==> src/rtl/gbc_vram_arbiter.sv <==
// Shares GBC VRAM/OAM block RAMs between the CPU bus and the PPU, with mode-based CPU lockout.
// Owns the VBK bank register. All state advances only on the console clock-enable.
module gbc_vram_arbiter #(
  parameter int unsigned OamBytes = 160
) (
  input  logic        Clk,
  input  logic        ResetN,
  input  logic        ClkEn,
  input  logic        CgbMode,
  input  logic [1:0]  PpuMode,
  input  logic        CpuReq,
  input  logic        CpuWrite,
  input  logic [15:0] CpuAddr,
  input  logic [7:0]  CpuDataIn,
  output logic        CpuAck,
  output logic [7:0]  CpuDataOut,
  input  logic        PpuVramReq,
  input  logic [13:0] PpuVramAddr,
  input  logic        PpuOamReq,
  input  logic [7:0]  PpuOamAddr,
  output logic        PpuValid,
  output logic [7:0]  PpuData,
  output logic [13:0] VramAddr,
  output logic        VramRead,
  output logic        VramWrite,
  output logic [7:0]  VramWData,
  input  logic [7:0]  VramRData,
  output logic [7:0]  OamAddr,
  output logic        OamRead,
  output logic        OamWrite,
  output logic [7:0]  OamWData,
  input  logic [7:0]  OamRData,
  output logic        Bank
);

  localparam int unsigned OAM_LIM = OamBytes;

  typedef enum logic [1:0] {S_IDLE, S_RESP, S_DONE} state_e;
  typedef enum logic [1:0] {K_FF, K_VRAM, K_OAM, K_VBK} kind_e;

  state_e      state_q, state_d;
  kind_e       kind_q, kind_d;
  logic        ack_q, ack_d;
  logic [7:0]  dout_q, dout_d;
  logic        bank_q, bank_d;
  logic        ppu_pend_q, ppu_pend_d;
  logic        ppu_sel_oam_q, ppu_sel_oam_d;
  logic        ppu_valid_q, ppu_valid_d;
  logic [7:0]  ppu_data_q, ppu_data_d;

  logic live, cpu_vram, cpu_oam, cpu_vbk, ppu_oam, conflict, vram_ok, oam_ok;

  // Address decode and lockout, evaluated every cycle but only acted on at acceptance.
  always_comb begin
    live     = ClkEn & ResetN;
    cpu_vram = (CpuAddr[15:13] == 3'b100);
    cpu_oam  = (CpuAddr[15:8] == 8'hFE);
    cpu_vbk  = (CpuAddr == 16'hFF4F);
    ppu_oam  = PpuOamReq & ~PpuVramReq;
    conflict = (cpu_vram & PpuVramReq) | (cpu_oam & ppu_oam);
    vram_ok  = cpu_vram & (PpuMode != 2'd3);
    oam_ok   = cpu_oam & ~PpuMode[1] & (32'(CpuAddr[7:0]) < OAM_LIM);
  end

  always_comb begin
    state_d       = state_q;
    kind_d        = kind_q;
    ack_d         = ack_q;
    dout_d        = dout_q;
    bank_d        = bank_q;
    ppu_pend_d    = ppu_pend_q;
    ppu_sel_oam_d = ppu_sel_oam_q;
    ppu_valid_d   = ppu_valid_q;
    ppu_data_d    = ppu_data_q;
    VramAddr      = 14'd0;
    VramRead      = 1'b0;
    VramWrite     = 1'b0;
    VramWData     = 8'd0;
    OamAddr       = 8'd0;
    OamRead       = 1'b0;
    OamWrite      = 1'b0;
    OamWData      = 8'd0;

    if (live) begin
      // PPU: strobe now, data one enabled cycle later.
      ppu_valid_d   = ppu_pend_q;
      if (ppu_pend_q) begin
        ppu_data_d = ppu_sel_oam_q ? OamRData : VramRData;
      end
      ppu_pend_d    = PpuVramReq | PpuOamReq;
      ppu_sel_oam_d = ~PpuVramReq;
      if (PpuVramReq) begin
        VramAddr = PpuVramAddr;
        VramRead = 1'b1;
      end else if (PpuOamReq) begin
        OamAddr = PpuOamAddr;
        OamRead = 1'b1;
      end

      case (state_q)
        S_IDLE: begin
          if (CpuReq && !conflict) begin
            state_d = S_RESP;
            kind_d  = K_FF;
            if (vram_ok) begin
              VramAddr  = {bank_q & CgbMode, CpuAddr[12:0]};
              VramRead  = ~CpuWrite;
              VramWrite = CpuWrite;
              VramWData = CpuWrite ? CpuDataIn : 8'd0;
            end
            if (oam_ok) begin
              OamAddr  = CpuAddr[7:0];
              OamRead  = ~CpuWrite;
              OamWrite = CpuWrite;
              OamWData = CpuWrite ? CpuDataIn : 8'd0;
            end
            if (CpuWrite) begin
              if (cpu_vbk && CgbMode) begin
                bank_d = CpuDataIn[0];
              end
            end else if (vram_ok) begin
              kind_d = K_VRAM;
            end else if (oam_ok) begin
              kind_d = K_OAM;
            end else if (cpu_vbk) begin
              kind_d = K_VBK;
            end
          end
        end
        S_RESP: begin
          ack_d   = 1'b1;
          state_d = S_DONE;
          case (kind_q)
            K_VRAM:  dout_d = VramRData;
            K_OAM:   dout_d = OamRData;
            K_VBK:   dout_d = {7'h7F, bank_q};
            default: dout_d = 8'hFF;
          endcase
        end
        S_DONE: begin
          ack_d = 1'b0;
          if (!CpuReq) begin
            state_d = S_IDLE;
          end
        end
        default: state_d = S_IDLE;
      endcase
    end
  end

  always_ff @(posedge Clk or negedge ResetN) begin
    if (!ResetN) begin
      state_q       <= S_IDLE;
      kind_q        <= K_FF;
      ack_q         <= 1'b0;
      dout_q        <= 8'd0;
      bank_q        <= 1'b0;
      ppu_pend_q    <= 1'b0;
      ppu_sel_oam_q <= 1'b0;
      ppu_valid_q   <= 1'b0;
      ppu_data_q    <= 8'd0;
    end else begin
      state_q       <= state_d;
      kind_q        <= kind_d;
      ack_q         <= ack_d;
      dout_q        <= dout_d;
      bank_q        <= bank_d;
      ppu_pend_q    <= ppu_pend_d;
      ppu_sel_oam_q <= ppu_sel_oam_d;
      ppu_valid_q   <= ppu_valid_d;
      ppu_data_q    <= ppu_data_d;
    end
  end

  assign CpuAck     = ack_q;
  assign CpuDataOut = dout_q;
  assign PpuValid   = ppu_valid_q;
  assign PpuData    = ppu_data_q;
  assign Bank       = bank_q;

endmodule
==> config.mk <==
export PLATFORM = asap7
export DESIGN_NAME = gbc_vram_arbiter
export DESIGN_NICKNAME = d
export VERILOG_FILES = /design/src/rtl/gbc_vram_arbiter.sv
export SDC_FILE = /design/constraint.sdc
export NUM_CORES = 1
export LEC_CHECK = 0
export ABC_AREA = 1
export BUFFER_PORTS_ARGS = -buffer_cell BUFx2_ASAP7_75t_R
export CAP_MARGIN = 20
export CELL_PAD_IN_SITES_DETAIL_PLACEMENT = 1
export CELL_PAD_IN_SITES_GLOBAL_PLACEMENT = 1
export CORE_MARGIN = 1.5
export CORE_UTILIZATION = 38
export CORNER = TC
export DETAILED_ROUTE_END_ITERATION = 7
export HOLD_SLACK_MARGIN = 6.0
export PLACE_DENSITY_LB_ADDON = 0.1
export SLEW_MARGIN = 20
export SYNTH_ARGS = -nofsm -noshare
export SYNTH_HDL_FRONTEND = slang
export SYNTH_SLANG_ARGS = --single-unit
export TNS_END_PERCENT = 30
==> constraint.sdc <==
# times in ps, capacitances in fF
create_clock -name Clk -period 740 [get_ports Clk]
set_clock_uncertainty 15 [all_clocks]
set_input_delay 37 -clock Clk [delete_from_list [all_inputs] [get_ports Clk]]
set_output_delay 37 -clock Clk [all_outputs]
set_load 0.5 [all_outputs]
==> results.sh, run 1 <==
export IMPL_synth_cells=321
export IMPL_area_growth_pct=36.97
export IMPL_internal_power_w=0.00009482
export IMPL_cts_made_buffers=3
export IMPL_drive_gt1_share_pct=37.45
export IMPL_io_buffers=132
export IMPL_clkPwrFrac_pct=11.4
export IMPL_period_share_pct=59.14
export IMPL_grt_pass1_vias=3296
export IMPL_gp_congestion=0.5397
export IMPL_grt_overflow=0
export IMPL_grt_max_degree=26
export IMPL_htree_levels=1
export IMPL_wl_per_cell_um=1.829
export IMPL_yosys_warnings=1
export IMPL_multiInputGateArea_um2=22.69
export IMPL_r2r_end="CpuDataOut[6]$_DFFE_PN0P_"
export IMPL_combinationalPowerShare_pct=49.5
export IMPL_synth_seq_cells=25
export IMPL_finalPower_w=0.0001543
export IMPL_rr_worst_depth=6
export IMPL_ys_seq_area_share_pct=26.29
export IMPL_cp_max_fo=14
export IMPL_final_antenna_net_count=0
export IMPL_ir_drop_v=0.001152
export IMPL_via_per_inst=5.667
export IMPL_power_switching_w=0.00005945
export IMPL_routed_wl_um=1017
export IMPL_hold_viol_final=0
export IMPL_fill_cells=782
export IMPL_cts_setup_buffers=0
export IMPL_avgSynthCellArea_um2=0.1123
export IMPL_holdPathStages=3
export IMPL_die_area_um2=162.3
export IMPL_min_to="CpuDataOut[7]$_DFFE_PN0P_"
export IMPL_sw_frac_of_total_pct=38.53
export IMPL_seq_power_share_pct=39.1
export IMPL_drt_iter0_markers=13
export IMPL_slew_viol_final=0
export IMPL_fp_dieW_um=12.74
export IMPL_root_buffer="BUFx2"
export IMPL_crit_path_frequent_cell="NAND3x2"
export IMPL_arrival_ps=386
export IMPL_dp_slack_ps=320.0
export IMPL_fp_dieH_um=12.74
export IMPL_antenna_cells=0
export IMPL_max_freq_mhz=2285
export IMPL_initial_core_util_pct=39.24
export IMPL_setup_tns_ps=0
export IMPL_cap_violations=0
export IMPL_worstReg2RegStart="state_q[0]$_DFFE_PN0P_"
export IMPL_fin_ws_ps=302.4
export IMPL_setup_viol_count_final=0
export IMPL_drc=0
export IMPL_most_common_layout_cells="BUFx2, INVx1, NOR2x1"
export IMPL_numClockSinks=25
export IMPL_hpwl_um=863.8
export IMPL_clk_pin_slew_ps=42
export IMPL_synth_distinct_cells=29
export IMPL_clk_latency_ps=51
export IMPL_syn_area_um2=36.04
export IMPL_slew_headroom_pct=60.59
export IMPL_final_common_cell="BUFx2"
export IMPL_rsz0062_at_grt="no"
export IMPL_start_kind="flop"
export IMPL_rows=35
export IMPL_p_per_area_nw_per_um2=3126
export IMPL_core_area_um2=91.85
export IMPL_post_cts_resized=0
export IMPL_fin_crit_ps=437.7
export IMPL_crit_chain="AND2x6 -> NAND3x2 -> NOR2x2 -> NAND3x2 -> NOR2x1 -> BUFx2"
export IMPL_status="finished, final reports clean"
export IMPL_critPathKind="flop to primary output"
export IMPL_hp_class="input pin to flop"
export IMPL_drtPass1Iterations=3
export IMPL_setup_worst_path_end_class="primary output"
export IMPL_cpPeakStageDelay_ps=88
export IMPL_grtUsageTotal_pct=7.566
export IMPL_reg2reg_slack_ps=430
export IMPL_cts_tree="built"
export IMPL_worstSetupStartpoint="state_q[1]$_DFFE_PN0P_"
export IMPL_cts_max_path_buffers=2
export IMPL_cp_data_required_time_ps=688
export IMPL_final_core_util_pct=53.75
export IMPL_regArea_um2=9.477
export IMPL_finalNetCount=559
export IMPL_worst_pin_slew_ps=126.1
export IMPL_p_leak_nw=36.11
export IMPL_vias=3151
export IMPL_ioPinCount=133
export IMPL_hp_start="OamRData[7]"
export IMPL_grt_pass1_wl_um=1622
export IMPL_crit_slowest_cell="DFFASRHQNx1"
## area by class of cell
| class | count | share of cell area [%] |
|---|---|---|
| flip-flops and latches | 25 | 19.20 |
| multi-input cells | 219 | 45.95 |
| inverters | 65 | 6.025 |
| tie cells | 25 | 2.215 |
| repair buffers | 148 | 21.88 |
| well taps | 70 | 4.135 |
| clock buffers | 4 | 0.5907 |
## what timing repair did
action                     CTS  global route
hold buffers                14             1
hold endpoints to repair    33             1
setup endpoints to repair    0             0
## registers in the layout, indices dropped and copies added (netlist names)
signal and flops:
kind_q 2, ppu_pend_q 1, CpuAck 1, ppu_sel_oam_q 1, PpuValid 1, state_q 2, Bank 1, CpuDataOut 8
PpuData 8
## Yosys cell counts, drive strengths merged
library cell  instances  area [um^2]
OAI22                 2       0.2916
AND2                  9       0.8748
AO22                  6       0.7873
AOI21                24        2.799
TIEHI                 1      0.04374
OA21                  6       0.6124
DFFASRHQN            25        9.477
NAND3                 4        1.035
OAI21                10        1.166
OR4                   1       0.1021
NAND2                50        4.432
OR3                   7       0.6124
AND3                  6       0.5249
AOI22                 1       0.1458
NOR3                 11        1.764
AND4                  1       0.1021
BUF                  11       0.8602
AO21                 21        1.837
OA211                 4       0.4666
INV                  65        2.974
NOR2                 56        5.132
## routing by layer
layer	vias up	routed length, um	GRT usage [%]
M4	69	101	3.646
M6	0	0	0
M1	1306	-	-
M5	0	71	3.224
M3	183	470	15.24
M2	1593	374	14.90
M7	-	0	0
## through the flow
step	cell area, um^2	instances	hold WS (ps)
after floorplan	37.09	345	0.8373
after CTS	49.30	555	6.349
after global placement	47.98	537	43.89
after detailed placement	47.98	537	44.57
final	49.37	556	7.523
after global routing	49.37	556	6.388
## worst max-delay path by stage
stage / to / slack, ps / depth (start not counted)
after detailed placement: CpuDataOut[6]$_DFFE_PN0P_ / 320 / 8
after floorplan: VramAddr[10] / 433 / 6
after CTS: VramWData[3] / 298 / 6
after global routing: VramWData[3] / 281 / 6
after global placement: CpuDataOut[6]$_DFFE_PN0P_ / 323 / 8
final: VramWData[1] / 302 / 6
## power groups by stage
| stage | Combinational [W] | Sequential [W] | Clock (W) |
|---|---|---|---|
| global route | 0.0000815 | 0.0000612 | 0.0000189 |
| global placement | 0.0000736 | 0.0000615 | 0 |
| finish | 0.0000764 | 0.0000603 | 0.0000176 |
| CTS | 0.0000775 | 0.0000604 | 0.0000179 |
| detailed placement | 0.0000745 | 0.0000617 | 0 |
| floorplan | 0.0000504 | 0.0000590 | 0 |
## cell families (layout without fill, tap and decap cells)
group	Yosys count	in the layout	synth area share, %
AND/OR/NAND/NOR	145	145	40.45
buffers and inverters	76	217	10.64
AO/OA/AOI/OAI	74	74	22.49
flip-flops	25	25	26.29
other	1	25	0.1214
## critical path, delay by kind of cell (launching register included)
family	cells	cell delay, ps
buf+inv	1	22
flops	1	88
simple gates	5	219
Note: power is estimated with default switching activity, not from simulation.
==> run 2, diff against run 1 <==
CORE_UTILIZATION = 32   (was 38)
clock period = 375 ps   (was 740 ps; I/O delays follow)
==> results.sh, run 2 (synthesis results as in run 1) <==
export IMPL_arrival_ps=317
export IMPL_cts_max_path_buffers=2
export IMPL_cp_max_fo=11
export IMPL_antenna_cells=0
export IMPL_hp_start="CpuWrite"
export IMPL_routed_wl_um=1081
export IMPL_hpwl_um=897.3
export IMPL_final_antenna_net_count=0
export IMPL_p_per_area_nw_per_um2=6229
export IMPL_cts_made_buffers=3
export IMPL_worstReg2RegStart="state_q[0]$_DFFE_PN0P_"
export IMPL_p_leak_nw=40.59
export IMPL_setup_viol_count_final=0
export IMPL_setup_worst_path_end_class="primary output"
export IMPL_clk_pin_slew_ps=42
export IMPL_cp_data_required_time_ps=341
export IMPL_status="finished, final reports clean"
export IMPL_fp_dieW_um=13.61
export IMPL_drt_iter0_markers=28
export IMPL_holdPathStages=5
export IMPL_placed_area_um2=48.33
export IMPL_hold_viol_final=0
export IMPL_ir_drop_v=0.003928
export IMPL_start_kind="flop"
export IMPL_hp_class="input pin to flop"
export IMPL_worstSetupStartpoint="state_q[0]$_DFFE_PN0P_"
export IMPL_finalPower_w=0.0003304
export IMPL_grt_pass1_vias=3503
export IMPL_ioPinCount=133
export IMPL_core_area_um2=108.6
export IMPL_htree_levels=1
export IMPL_fin_crit_ps=351.0
export IMPL_finalNetCount=602
export IMPL_area_growth_pct=47.17
export IMPL_final_common_cell="BUFx2"
export IMPL_slew_viol_final=0
export IMPL_grt_pass1_wl_um=1693
export IMPL_cts_tree="built"
export IMPL_slew_headroom_pct=59.71
export IMPL_numClockSinks=25
export IMPL_fp_dieH_um=13.61
export IMPL_rsz0062_at_grt="no"
export IMPL_initial_core_util_pct=33.19
export IMPL_drive_gt1_share_pct=42.53
export IMPL_most_common_layout_cells="BUFx2, INVx1, NOR2x1"
export IMPL_rr_worst_depth=6
export IMPL_grt_max_degree=26
export IMPL_drtPass1Iterations=4
export IMPL_io_buffers=132
export IMPL_cap_violations=0
export IMPL_setup_tns_ps=0
export IMPL_period_share_pct=93.59
export IMPL_fill_cells=906
export IMPL_rows=38
export IMPL_wl_per_cell_um=1.787
export IMPL_design_area_um2=53.04
export IMPL_via_per_inst=5.498
export IMPL_drc=0
export IMPL_root_buffer="BUFx2"
export IMPL_grt_overflow=0
export IMPL_clk_latency_ps=51
export IMPL_critPathKind="flop to primary output"
export IMPL_grtUsageTotal_pct=7.075
export IMPL_vias=3326
export IMPL_gp_congestion=0.5615
export IMPL_die_area_um2=185.3
export IMPL_max_freq_mhz=2849
export IMPL_worst_pin_slew_ps=128.9
## run 2: layer usage
| layer | track usage, % | vias to the layer above | wire length [um] |
|---|---|---|---|
| M1 | - | 1392 | - |
| M2 | 13.05 | 1688 | 371 |
| M3 | 14.99 | 174 | 511 |
| M4 | 3.443 | 70 | 116 |
| M5 | 3.025 | 2 | 81 |
| M6 | 0 | 0 | 0 |
| M7 | 0 | - | 0 |
## run 2: path summary, 6_finish.rpt
kind                       slack (ps)                         to
setup reg to reg                   54  CpuDataOut[0]$_DFFE_PN0P_
hold reg to reg                    52         CpuAck$_DFFE_PN0P_
hold / removal                      8      kind_q[1]$_DFFE_PN0P_
max in group asynchronous         285  CpuDataOut[7]$_DFFE_PN0P_
setup / recovery                   24                   VramRead
min in group asynchronous          24     PpuData[7]$_DFFE_PN0P_
## run 2: power by group
| part | internal (W) | switching [W] | total (W) | leakage, nW |
|---|---|---|---|---|
| Combinational | 0.0000875 | 0.0000820 | 0.000170 | 35.8 |
| Clock | 0.0000195 | 0.0000241 | 0.0000436 | 0.512 |
| Sequential | 0.000102 | 0.0000150 | 0.000117 | 4.25 |
## run 2: cell type report
cell class,count,area (um^2),share of cell area [%]
Clock buffer,4,0.4228,0.7971
Inverter,65,2.974,5.607
Multi-Input combinational cell,219,22.69,42.77
Sequential cell,25,9.477,17.87
Tap cell,76,2.216,4.178
Tie cell,25,1.094,2.062
Timing Repair Buffer,191,14.17,26.72
## run 2: metrics by stage
stage / cells / hold WS [ps] / util [%] / setup slack [ps]
final: 605 / 8.292 / 48.85 / 24.04
after global routing: 605 / 8.241 / 48.85 / 12.71
after CTS: 600 / 7.795 / 48.44 / 4.443
after detailed placement: 545 / 31.18 / 44.51 / 18.74
after global placement: 545 / 30.70 / 44.51 / 25.18
after floorplan: 345 / -17.41 / - / 85.85
## run 2: critical path: stages, from the launching register on
cell,delay [ps]
DFFASRHQNx1,75
AND2x6,34
INVx1,19
NOR2x1,57
AND3x1,43
NOR2x1,13
BUFx2,21
## run 2: timing repair
action | in CTS | in global routing
setup buffers | 5 | 5
endpoints found under the hold margin | 46 | 0
endpoints found under the setup margin | 32 | 19
resized for setup | 0 | 0
hold buffers | 46 | 0
pin swaps | 2 | 1
==> run 3, diff against run 2 <==
CORE_MARGIN = 1   (was 1.5)
PLACE_DENSITY = 0.81   (was not set)
PLACE_DENSITY_LB_ADDON = not set   (was 0.1)
RECOVER_POWER = 100   (was not set)
==> results.sh, run 3 (synthesis results as in run 1) <==
export IMPL_slew_headroom_pct=61.17
export IMPL_antenna_cells=0
export IMPL_crit_chain="AND2x6 -> NAND3x2 -> NOR2x2 -> BUFx6f -> NAND2x1 -> AOI21x1 -> BUFx2"
export IMPL_cts_made_buffers=3
export IMPL_grt_busiest_layer="M3"
export IMPL_hpwl_um=847.8
export IMPL_post_cts_resized=0
export IMPL_via_per_inst=5.629
export IMPL_final_antenna_net_count=0
export IMPL_ir_drop_v=0.002917
export IMPL_m3_usage_pct=17.91
export IMPL_start_kind="flop"
export IMPL_cap_violations=0
export IMPL_regArea_um2=9.477
export IMPL_m3_length_um=533
export IMPL_critical_path_buf_inv_count=2
export IMPL_rows=39
export IMPL_m4_length_um=110
export IMPL_drt_iter0_markers=19
export IMPL_setup_tns_ps=0
export IMPL_cts_max_path_buffers=2
export IMPL_drive_gt1_share_pct=41.65
export IMPL_grt_pass1_wl_um=1757
export IMPL_clk_pin_slew_ps=42
export IMPL_wl_m2_um=370
export IMPL_fp_dieW_um=12.61
export IMPL_use_m4_pct=3.774
export IMPL_final_common_cell="BUFx2"
export IMPL_finalNetCount=594
export IMPL_hp_class="input pin to flop"
export IMPL_routed_wl_um=1070
export IMPL_cp_max_fo=12
export IMPL_status="finished, final reports clean"
export IMPL_htree_levels=1
export IMPL_p_per_area_nw_per_um2=6092
export IMPL_gp_congestion=0.5448
export IMPL_crit_slowest_cell="DFFASRHQNx1"
export IMPL_design_area_um2=52.34
export IMPL_drtPass1Iterations=4
export IMPL_grt_max_degree=26
export IMPL_placed_area_um2=48.48
export IMPL_cpPeakStageDelay_ps=76
export IMPL_fin_crit_ps=360.9
export IMPL_fp_dieH_um=12.61
export IMPL_most_common_layout_cells="BUFx2, INVx1, NOR2x1"
export IMPL_max_freq_mhz=2770
export IMPL_p_leak_nw=39.54
export IMPL_multiInputGateArea_um2=22.69
export IMPL_grtUsageTotal_pct=8.253
export IMPL_critPathKind="flop to primary output"
export IMPL_slew_viol_final=0
export IMPL_cp_data_required_time_ps=341
export IMPL_ioPinCount=133
export IMPL_m2_usage_pct=15.93
export IMPL_setup_viol_count_final=0
export IMPL_worst_pin_slew_ps=124.3
export IMPL_core_area_um2=111.5
export IMPL_cts_tree="built"
export IMPL_rsz0062_at_grt="yes"
export IMPL_clk_latency_ps=50
export IMPL_crit_family="simple AND/OR/NAND/NOR gates"
export IMPL_numClockSinks=25
export IMPL_io_buffers=132
export IMPL_wl_per_cell_um=1.786
export IMPL_area_growth_pct=45.23
export IMPL_hold_viol_final=0
export IMPL_arrival_ps=327
export IMPL_grt_overflow=0
export IMPL_fill_cells=899
export IMPL_grt_pass1_vias=3678
export IMPL_period_share_pct=96.25
export IMPL_initial_core_util_pct=32.34
export IMPL_root_buffer="BUFx2"
export IMPL_drc=0
export IMPL_vias=3372
export IMPL_die_area_um2=159.1
export IMPL_setup_worst_path_end_class="primary output"
==> run 3: cell count changes in the layout (fill, tap and decap cells not counted) <==
cell    before  now
BUFx3       12    4
BUFx10       1    0
BUFx6f       1    2
==> run 3: power breakdown <==
group          internal, W  switching [W]
logic            0.0000831      0.0000838
clock network    0.0000109      0.0000235
registers         0.000102      0.0000152
==> run 3: path summary, 6_finish.rpt <==
path | slack (ps) | end | depth (start not counted) | from
hold reg to reg | 44 | ppu_pend_q$_DFFE_PN0P_ | 1 | ppu_pend_q$_DFFE_PN0P_
hold / removal | 7 | CpuDataOut[5]$_DFFE_PN0P_ | 4 | OamRData[5]
max in group asynchronous | 283 | ppu_pend_q$_DFFE_PN0P_ | 5 | ResetN
setup reg to reg | 55 | CpuDataOut[0]$_DFFE_PN0P_ | 6 | state_q[0]$_DFFE_PN0P_
setup / recovery | 14 | VramAddr[1] | 7 | state_q[0]$_DFFE_PN0P_
min in group asynchronous | 25 | PpuData[0]$_DFFE_PN0P_ | 5 | ResetN
==> run 3: final cells by class <==
cell class / instances / area share (%)
tie: 25 / 2.089
sequential: 25 / 18.11
multi-input combinational: 219 / 43.34
inverter: 65 / 5.682
clock buffer: 4 / 0.5571
timing repair buffer: 183 / 25.88
tap: 78 / 4.345
==> run 3: per-stage QoR <==
step                utilization (%)  hold WS [ps]  total power [W]  setup WS, ps  std cells
floorplan                         -        -17.41        0.0002158         85.85        345
detailed placement            43.50         30.72        0.0002706         35.66        548
global route                  46.96         6.337        0.0003337       -0.6182        599
global placement              43.50         30.79        0.0002677         39.45        548
CTS                           46.85         6.377        0.0003187        -11.75        598
finish                        46.96         7.155        0.0003189         14.05        599
==> run 3: metal layers <==
layer | up-vias | part of all wire [%]
M7 | - | 0
M6 | 0 | 0
M5 | 0 | 5.0
M4 | 68 | 10
M3 | 192 | 50
M2 | 1736 | 35
M1 | 1376 | -
==> run 3: repair_timing <==
action                                  4_1_cts  5_1_grt
hold endpoints to repair                     45        0
setup buffers                                 2        1
pin swaps                                     1        2
endpoints found under the setup margin       19       14
hold buffers                                 44        0
==> run 3: tightest hold or removal path: cells and delay by family <==
| family | cells | cell delay (ps) |
|---|---|---|
| AO/OA/AOI/OAI | 2 | 42 |
| buffers and inverters | 2 | 33 |
